File: src/rtl/para_reg_pkg.sv
// Shared definitions for the parallel-adder stimulus/response checker:
// FSM state encoding, LFSR polynomial and counter widths.
package para_reg_pkg;

    localparam int W_DEFAULT = 16;
    localparam int ERR_CNT_W = 16;

    // Galois feedback mask applied when the bit shifted out is 1.
    localparam logic [31:0] LFSR_TAPS = 32'h8020_0003;

    typedef enum logic [1:0] {
        IDLE  = 2'd0,
        RUN   = 2'd1,
        DRAIN = 2'd2,
        DONE  = 2'd3
    } state_e;

    // One step of the right-shifting Galois LFSR.
    function automatic logic [31:0] lfsr_next(input logic [31:0] cur);
        logic [31:0] nxt;
        nxt = {1'b0, cur[31:1]};
        if (cur[0]) begin
            nxt = nxt ^ LFSR_TAPS;
        end else begin
            nxt = nxt;
        end
        return nxt;
    endfunction

    // A zero seed would lock the LFSR at zero, so it is replaced by 1.
    function automatic logic [31:0] lfsr_seed_fix(input logic [31:0] seed);
        logic [31:0] res;
        if (seed == 32'h0000_0000) begin
            res = 32'h0000_0001;
        end else begin
            res = seed;
        end
        return res;
    endfunction

endpackage

File: src/rtl/para_reg_checker_lfsr32.sv
// 32-bit Galois LFSR with synchronous load and step enable.
// Load takes priority over enable; a zero seed loads 1.
module lfsr32
    import para_reg_pkg::*;
(
    input  logic        clk,
    input  logic        rst,
    input  logic        load_i,
    input  logic [31:0] seed_i,
    input  logic        en_i,
    output logic [31:0] state_o
);

    logic [31:0] state_q;
    logic [31:0] state_d;

    // Next-state selection: load, step or hold.
    always_comb begin
        state_d = state_q;
        if (load_i) begin
            state_d = lfsr_seed_fix(seed_i);
        end else if (en_i) begin
            state_d = lfsr_next(state_q);
        end else begin
            state_d = state_q;
        end
    end

    // State register; reset value is the non-zero default seed.
    always_ff @(posedge clk) begin
        if (rst) begin
            state_q <= 32'h0000_0001;
        end else begin
            state_q <= state_d;
        end
    end

    assign state_o = state_q;

endmodule

File: config.mk
export PLATFORM = ihp-sg13g2
export DESIGN_NAME = lfsr32
export DESIGN_NICKNAME = d
export VERILOG_FILES = /design/src/rtl/para_reg_pkg.sv /design/src/rtl/para_reg_checker_lfsr32.sv
export SDC_FILE = /design/constraint.sdc
export NUM_CORES = 1
export LEC_CHECK = 0
export BUFFER_PORTS_ARGS = -buffer_cell sg13g2_buf_2
export CAP_MARGIN = 15
export CORE_ASPECT_RATIO = 1.5
export CORE_MARGIN = 22
export CORE_UTILIZATION = 55
export DETAILED_ROUTE_END_ITERATION = 6
export PLACE_DENSITY_LB_ADDON = 0.15
export SLEW_MARGIN = 20
export SYNTH_ARGS = -nofsm -noshare
export SYNTH_HDL_FRONTEND = slang
export SYNTH_SLANG_ARGS = --single-unit
File: constraint.sdc
create_clock -name clk -period 1 [get_ports clk]
set_input_delay 0.05 -clock clk [delete_from_list [all_inputs] [get_ports clk]]
set_output_delay 0.05 -clock clk [all_outputs]
set_load 0.1 [all_outputs]
### After elaboration in Yosys (flattened, before gate mapping)

Cells that the tools add are included.

| cells by class | value |
|---|---|
| reductions and logical operators | 2 |
| multiplexer cells | 4 |
| bitwise operators | 1 |

Operator list:

| cell | number |
|---|---|
| 32-bit two-way mux | 4 |
| 32-bit zero test | 1 |
| 3-bit NOT with 4-bit output | 1 |
| 2-bit nonzero test | 1 |

| word-level totals | value |
|---|---|
| register bits | 32 |
| output and inout port bits | 32 |

### Logic depth before layout (Yosys ltp)

Gate-level depths: netlist of run 1.

| depth | value |
|---|---|
| depth in word-level cells | 4 |
| gate-level depth with buffers | 6 |

### Least setup slack after synthesis of run 1

Ideal clock, no wire load.

| timing | value |
|---|---|
| path kind | flip-flop to flip-flop |
| start | reg state_q[0] (netlist: state_o[0]) |
| end | reg state_q[1] (netlist: state_o[1]) |
| arrival | 0.851 ns |
| path slack | 0.023 ns |
| stages on the path, launching flop included | 5 |
| data required time | 0.874 ns |
| setup time | 0.126 ns |
| clock period less this slack | 0.977 ns |
| path through | dfrbpq_1 > xnor2_1 > a21oi_1 > nand2_1 > a21oi_1 |

| between the ends | value |
|---|---|
| cells in the longest elaborated chain, start to end | 3 |

Ends and longest elaborated chain:

| element | RTL line | RTL |
|---|---|---|
| start: declaration | para_reg_checker_lfsr32.sv:14 | `logic [31:0] state_q;` |
| start signal: assignment | para_reg_checker_lfsr32.sv:34 | `state_q <= state_d;` |
| 32-bit two-way mux | para_reg_pkg.sv:22 | `if (cur[0]) begin` |
| 32-bit two-way mux | para_reg_checker_lfsr32.sv:22 | `end else if (en_i) begin` |
| 32-bit two-way mux | para_reg_checker_lfsr32.sv:20 | `if (load_i) begin` |

No other way between the ends. The select of a mux whose other input is x is not followed.
A chain may end at the register's enable or synchronous reset.

### Worst setup path in the final report of run 1

| timing | value |
|---|---|
| start | reg state_q[0] (netlist: state_o[0]) |
| end | out state_o[0] |

RTL lines:

| element | RTL line | RTL |
|---|---|---|
| end: declaration | para_reg_checker_lfsr32.sv:11 | `output logic [31:0] state_o` |

No word-level cell between the ends.

==> metrics, run 1 <==
synth warn=1; area grow syn2layout=28.5%; kind of critical path=flop to output pin; Buf/Inv on CP=1; Final #Nets=344; Critical Path End Type=output pin; wire length on Metal3=2.83 mm; die area=14,900 um2; status=finished clean; achievable frequency=1280 MHz; share of cells above drive strength 1=29.1%; Seq/Total Area, Yosys=47.3%; Post CTS Setup Buffer Count=0; H-tree depth=3; die width=107 um; Metal4 routed WL=184 um; Starting DRT DRC Count=95; crit share post-route=77.9%; Initial Utilization=58.1%; core area=5700 um2; DR top layer=Metal4; Worst path top cell family by delay=flip-flops; Max Buffers Root-to-Sink=2; CTS tree=done; Root Driver=buf_4; P_leak=109 nW; Multi-input gate area=1550 um2; max-fanout violation count=0; Hold Crit Class=input pin to flop; VDD IR max=9.90 mV; Total Wirelength=7.26 mm; via-per-instance ratio=5.19; vias post-DR=1,587; Clk Latency, worst-skew pair=210 ps; crit path cell chain=buf_2; first-pass GRT wire length=11.1 mm; vias in the first global route=1,688; IO Count=68; CP max-delay cell=dfrbpq_1; post-DP HPWL=6.10 mm; # setup viols final=0; fin. max-slew vios=0; drt pass-1 iters=4; Syn Std Cell Area=3310 um2; Primary FF master, synth=dfrbpq_1; Tmin final=779 ps; Metal2 WL=4.25 mm; Port Buf Inserts=67; number of flip-flops in the largest register=32; initial antenna violation count=0; Fin. Hold Viols=0; Data required, critical path=950 ps; Synth cell types=18; startpoint types=flop; Mapped Cells=193; tap cells=0; CTS buffer count=9; Antenna Nets Post-Route=0; Max FO, Critical Path=5; DR WL/cell=23.7 um; clock skew=5.53 ps; hold slack=16.1 ps; Pwr Density=715 nW/um2; routability cong.=0.541; residual DRC count=0; total track usage=7.03%; Slew @ Worst Pin=228 ps; fill cell total of the finished layout=289; largest net degree at the start of global routing=9; Max stage delay on crit path=260 ps; clock slew at reported path FFs=40 ps; Arr. time, crit path=730 ps; maxcap violations=0; Antenna Cells=0; syn avg cell area=17.2 um2; RSZ-0062 raised after global routing=no; post-CTS sizing=0; Hold-fix buffers, CTS=0; setup TNS=0 ps; Max-slew headroom=90.9%; # rows=24; TritonCTS Sinks=32; synthesized flop and latch total=32; Die Span Y=139 um; register area=1570 um2; GRT Residual Overflow=0
-- final timing paths --
kind / startpoint / endpoint / slack, ps / cells past startpoint
setup / recovery: state_o[0] / state_o[0] / 220 / 1
setup reg to reg: state_o[0] / state_o[1] / 290 / 4
hold reg to reg: state_o[1] / state_o[0] / 400 / 3
hold / removal: rst / state_o[1] / 20 / 2
-- synthesized netlist by cell type (2+ instances only) --
| cell type | count | share of area [%] |
|---|---|---|
| nand2_1 | 63 | 14 |
| buf_8 | 4 | 2.8 |
| nor2_1 | 3 | 0.66 |
| a21oi_1 | 33 | 9.0 |
| buf_1 | 6 | 1.3 |
| dfrbpq_1 | 32 | 47 |
| xnor2_1 | 2 | 0.88 |
| mux2_1 | 29 | 16 |
| nor3_1 | 2 | 0.55 |
| nand4_1 | 2 | 0.66 |
| buf_2 | 5 | 1.4 |
| nor4_2 | 6 | 3.9 |
-- power breakdown --
group / total, W / switching, W / internal, W
sequential: 0.00185 / 0.0000350 / 0.00181
combinational: 0.000587 / 0.000409 / 0.000179
clock: 0.000611 / 0.000283 / 0.000328
-- per-stage QoR --
| stage | util [%] | instance area, um2 | total power (W) | setup WS (ps) | std cells |
|---|---|---|---|---|---|
| after floorplan | - | 3540 | 0.00230 | 22.6 | 224 |
| after global placement | 72.4 | 4130 | 0.00244 | 227 | 297 |
| after detailed placement | 72.4 | 4130 | 0.00245 | 183 | 297 |
| after CTS | 74.7 | 4260 | 0.00306 | 209 | 306 |
| after global routing | 74.7 | 4260 | 0.00314 | 182 | 306 |
| final | 74.7 | 4260 | 0.00304 | 221 | 306 |
-- area by class of cell --
cell class / instances / area share [%]
sequential: 32 / 36.8
multi-input combinational: 144 / 36.4
timing repair buffer: 88 / 18.1
clock buffer: 9 / 3.07
inverter: 1 / 0.170
tie: 32 / 5.45
-- cells in the final DEF, fill, tap and decap left out, drive strengths merged --
cell type	n
nor3	2
or2	1
tiehi	32
nor2	3
xnor2	2
a22oi	1
buf	97
nand2	63
mux2	29
dfrbpq	32
nand4	2
a21oi	33
xor2	1
nor4	7
inv	1
-- logic make-up (layout without fill, tap and decap cells) --
logic type / count (synthesis) / after routing / share of synthesized area (%)
muxes: 29 / 29 / 15.9
xor gates and xnor gates: 3 / 3 / 1.31
buffers and inverters: 16 / 98 / 5.75
and+or+nand+nor: 78 / 78 / 20.2
DFF: 32 / 32 / 47.3
AOI/OAI and AO/OA: 34 / 34 / 9.36
other: 1 / 32 / 0.219
-- metal layers --
| layer | vias to the layer above | global-route usage (%) |
|---|---|---|
| Metal1 | 879 | - |
| Metal2 | 684 | 19.4 |
| Metal3 | 24 | 9.55 |
| Metal4 | 0 | 0.192 |
| Metal5 | - | 0 |
Power figures use the tool's default switching activity.
==> run 2: changes to the inputs <==
--- a/config.mk
+++ b/config.mk
@@ -9,7 +9,7 @@
 export CAP_MARGIN = 15
 export CORE_ASPECT_RATIO = 1.5
 export CORE_MARGIN = 22
-export CORE_UTILIZATION = 55
+export CORE_UTILIZATION = 52
 export DETAILED_ROUTE_END_ITERATION = 6
 export PLACE_DENSITY_LB_ADDON = 0.15
 export SLEW_MARGIN = 20
==> constraint.sdc (replaced) <==
create_clock -name clk -period 0.8 [get_ports clk]
set_input_delay 0.04 -clock clk [delete_from_list [all_inputs] [get_ports clk]]
set_output_delay 0.04 -clock clk [all_outputs]
set_load 0.1 [all_outputs]
==> run 2 against run 1 <==
  * Design area up 8.6%
  * Clock power up 27%
  * Critical endpoint is now state_o[10]
  * Core utilization up 0.91 points
  * Combinational power up 37%
  * Clock skew up 1.5 ps
  * Hold slack worse by 1.6 ps
  * Wire length up 7.7%
  * Sequential power up 26%
  * Sequential cell count unchanged
==> metrics, run 2 (synthesis gave the netlist of run 1 again) <==
status=finished clean; DR WL/cell=24.4 um; Die Span Y=142 um; Max stage delay on crit path=370 ps; fill cell total of the finished layout=283; Worst path top cell family by delay=buffers and inverters; fin. max-slew vios=0; crit path launch=rst; min-delay src=seed_i[21]; CTS buffer count=9; routability cong.=0.567; Max-slew headroom=91.2%; Max Buffers Root-to-Sink=2; Fin. Hold Viols=0; Total Wirelength=7.82 mm; initial antenna violation count=0; most frequent cells in the layout=74 x buf_2, 63 x nand2_1, 33 x a21oi_1; vias post-DR=1,691; # setup viols final=0; Post CTS Setup Buffer Count=0; most common cell after layout, fill and taps aside=buf_2; achievable frequency=1340 MHz; die area=15,500 um2; vias in the first global route=1,683; VDD IR max=18.7 mV; core area=6120 um2; Hold Crit Class=input pin to flop; share of cells above drive strength 1=39.6%; post-DP HPWL=6.14 mm; worst reg2reg startpoint=state_o[0]; Arr. time, crit path=840 ps; CP max-delay cell=dlygate4sd3_1; P_leak=126 nW; Buf/Inv on CP=4; largest net degree at the start of global routing=9; RSZ-0062 raised after global routing=no; Non-Filler Instances=321; Initial Utilization=54.1%; maxcap violations=0; crit share post-route=93.4%; Root Driver=buf_4; kind of critical path=input pin to flop; IO Count=68; drt pass-1 iters=4; first-pass GRT wire length=11.6 mm; die width=109 um; GRT Residual Overflow=0; Data required, critical path=890 ps; Clk Latency, worst-skew pair=220 ps; Antenna Cells=0; number of flip-flops in the largest register=32; Critical Path End Type=flop; clock slew at reported path FFs=40 ps; Max FO, Critical Path=7; Final #Nets=359; tap cells=0; placed cells=298; Port Buf Inserts=67; via-per-instance ratio=5.27; Slew @ Worst Pin=221 ps; Tmin final=747 ps; CTS tree=done; H-tree depth=3; # rows=25; CP most frequent cell=buf_2; TritonCTS Sinks=32; hold slack=14.5 ps; max-fanout violation count=0; clock skew=7.00 ps; Pwr Density=847 nW/um2; area grow syn2layout=39.6%; crit path cell chain=dlygate4sd3_1 > buf_2 > buf_2 > buf_2 > a21oi_1; residual DRC count=0; Antenna Nets Post-Route=0; post-layout util=75.6%; startpoint types=input pin; Starting DRT DRC Count=88; total track usage=6.98%
## run 2: final timing paths
| check | to | cells past startpoint | slack, ps |
|---|---|---|---|
| hold reg to reg | state_o[0] | 3 | 410 |
| setup / recovery | state_o[10] | 5 | 50 |
| hold / removal | state_o[21] | 3 | 10 |
| setup reg to reg | state_o[1] | 4 | 120 |
## run 2: where the power goes
part	total, W	internal [W]	switching (W)
Sequential	0.00234	0.00230	0.0000449
Combinational	0.000802	0.000279	0.000522
Clock	0.000777	0.000411	0.000366
## run 2: metal layers
layer / global-route usage, % / wire [um] / vias to the layer above
Metal5: 0 / 0 / -
Metal4: 0 / 190 / 0
Metal3: 9.72 / 3030 / 40
Metal2: 19.7 / 4600 / 747
Metal1: - / - / 904
## run 2: final cells by class
| type | instances | area (um2) | area share (%) |
|---|---|---|---|
| Timing Repair Buffer | 103 | 1080 | 23.4 |
| Sequential cell | 32 | 1630 | 35.1 |
| Inverter | 1 | 7.26 | 0.157 |
| Tie cell | 32 | 232 | 5.02 |
| Multi-Input combinational cell | 144 | 1550 | 33.5 |
| Clock buffer | 9 | 131 | 2.82 |
## run 2: repair_timing
item,4_1_cts,5_1_grt
setup endpoints to repair,0,2
gates resized for setup,0,2
endpoints found under the hold margin,7,6
hold buffers,8,6
## run 2: through the flow
stage          TNS, ps  setup WS, ps  area [um2]  power [W]
2_1_floorplan        0          16.5        3600    0.00291
3_3_place_gp     -19.8         -19.8        4260    0.00311
3_5_place_dp     -23.7         -23.7        4260    0.00312
4_1_cts              0          54.1        4530    0.00392
5_1_grt              0          17.8        4630    0.00405
6_report             0          52.6        4630    0.00392
## run 2: worst reg2reg max path, delay by kind of cell (launching register included)
family / cells / stage delay, ps
xor gates and xnor gates: 1 / 100
DFF: 1 / 220
AOI/OAI and AO/OA: 2 / 170
and+or+nand+nor: 1 / 60
==> run 3: changes to the inputs <==
--- a/config.mk
+++ b/config.mk
@@ -6,10 +6,10 @@
 export NUM_CORES = 1
 export LEC_CHECK = 0
 export BUFFER_PORTS_ARGS = -buffer_cell sg13g2_buf_2
-export CAP_MARGIN = 15
+export CAP_MARGIN = 20
 export CORE_ASPECT_RATIO = 1.5
 export CORE_MARGIN = 22
-export CORE_UTILIZATION = 52
+export CORE_UTILIZATION = 40
 export DETAILED_ROUTE_END_ITERATION = 6
 export PLACE_DENSITY_LB_ADDON = 0.15
 export SLEW_MARGIN = 20
==> run 3 against run 2 <==
  * Core utilization decreased by 18 points
  * Wire length down 1.5%
  * Count of clock-buffer cells in the layout is the same
  * Global-route usage fell by 0.91 points
==> metrics, run 3 (synthesis gave the netlist of run 1 again) <==
TritonCTS Sinks=32; tap cells=0; most frequent cells in the layout=68 x buf_2, 63 x nand2_1, 33 x a21oi_1; Max Buffers Root-to-Sink=2; clock skew=2.51 ps; Pwr Total=0.00394 W; crit share post-route=95.0%; CTS buffer count=9; Cell Area, Placed=4270 um2; # rows=29; Antenna Cells=0; placed cells=299; max-fanout violation count=0; Die Span Y=155 um; Tmin final=760 ps; Total Wirelength=7.71 mm; Clk Latency, worst-skew pair=220 ps; worst r2r path cells=4; die width=118 um; achievable frequency=1320 MHz; Place WS=-31.8 ps; first-pass GRT wire length=11.6 mm; worst reg2reg startpoint=state_o[0]; Root Driver=buf_4; initial antenna violation count=0; CTS tree=done; Max-slew headroom=91.1%; clock slew at reported path FFs=40 ps; Antenna Nets Post-Route=0; Port Buf Inserts=67; GRT Residual Overflow=0; Arr. time, crit path=860 ps; drt pass-1 iters=4; kind of critical path=input pin to flop; total track usage=6.07%; final instance area=4660 um2; Slew @ Worst Pin=224 ps; post-CTS sizing=0; post-route worst setup slack=40.1 ps; area grow syn2layout=40.7%; Hold Crit Class=input pin to flop; Fin. Hold Viols=0; RSZ-0062 raised after global routing=no; IO Count=68; setup TNS=0 ps; crit path cell chain=dlygate4sd3_1 > nor4_2 > nand4_1 > or2_1 > a22oi_1; flop2flop setup slack=130 ps; Initial Utilization=40.9%; Final #Nets=362; Non-Filler Instances=324; Max FO, Critical Path=2; P_leak=243 nW; Starting DRT DRC Count=68; Data required, critical path=900 ps; via-per-instance ratio=5.08; # setup viols final=0; Max stage delay on crit path=390 ps; fin. max-slew vios=0; Critical Path End Type=flop; largest net degree at the start of global routing=9; number of flip-flops in the largest register=32; startpoint types=input pin; DR WL/cell=23.8 um; post-DP HPWL=5.98 mm; crit path launch=seed_i[21]; status=finished clean; routability cong.=0.541; vias post-DR=1,647; CP max-delay cell=dlygate4sd3_1; core area=8100 um2; Critical Path End=state_o[0]; vias in the first global route=1,706; die area=18,400 um2; VDD IR max=11.9 mV; Worst R2R End=state_o[1]; most common cell after layout, fill and taps aside=buf_2; Pwr Density=844 nW/um2; residual DRC count=0; H-tree depth=3; share of cells above drive strength 1=37.3%; maxcap violations=0
run 3: what timing repair did:
action	in CTS	in global routing
setup endpoints to repair	0	1
endpoints found under the hold margin	13	3
setup buffers	0	0
hold buffers	13	4
run 3: worst min-delay path by stage:
stage               startpoint          end  cells past startpoint
finish              seed_i[28]  state_o[28]                      3
global route         seed_i[5]   state_o[5]                      3
CTS                 seed_i[28]  state_o[28]                      3
detailed placement  seed_i[10]  state_o[10]                      3
global placement    seed_i[31]  state_o[31]                      3
floorplan           seed_i[28]  state_o[28]                      2
run 3: layout make-up:
type / count / area, um2
Multi-Input combinational cell: 144 / 1550
Clock buffer: 9 / 131
Sequential cell: 32 / 1630
Inverter: 1 / 7.26
Timing Repair Buffer: 106 / 1120
Fill cell: 454 / 3440
Tie cell: 32 / 232
run 3: metal layers:
metal / wire length (um) / GRT usage [%]
Metal5: 10 / 0
Metal4: 139 / 0
Metal3: 2990 / 7.88
Metal2: 4560 / 17.7
run 3: worst max-delay path: cells and delay by family:
kind | cells | cell delay, ps
buffers and inverters | 1 | 390
AND/OR/NAND/NOR | 3 | 350
AO/OA/AOI/OAI | 1 | 70
run 3: metrics by stage:
step           utilization (%)  hold slack (ps)
3_5_place_dp              52.6              226
6_report                  57.6             9.64
2_1_floorplan                -              146
3_3_place_gp              52.6              226
4_1_cts                   56.9            0.756
5_1_grt                   57.6            0.183
run 3: where the power goes:
part	internal [W]	switching [W]
Sequential	0.00229	0.0000451
Combinational	0.000284	0.000519
Clock	0.000410	0.000382
Total	0.00299	0.000946
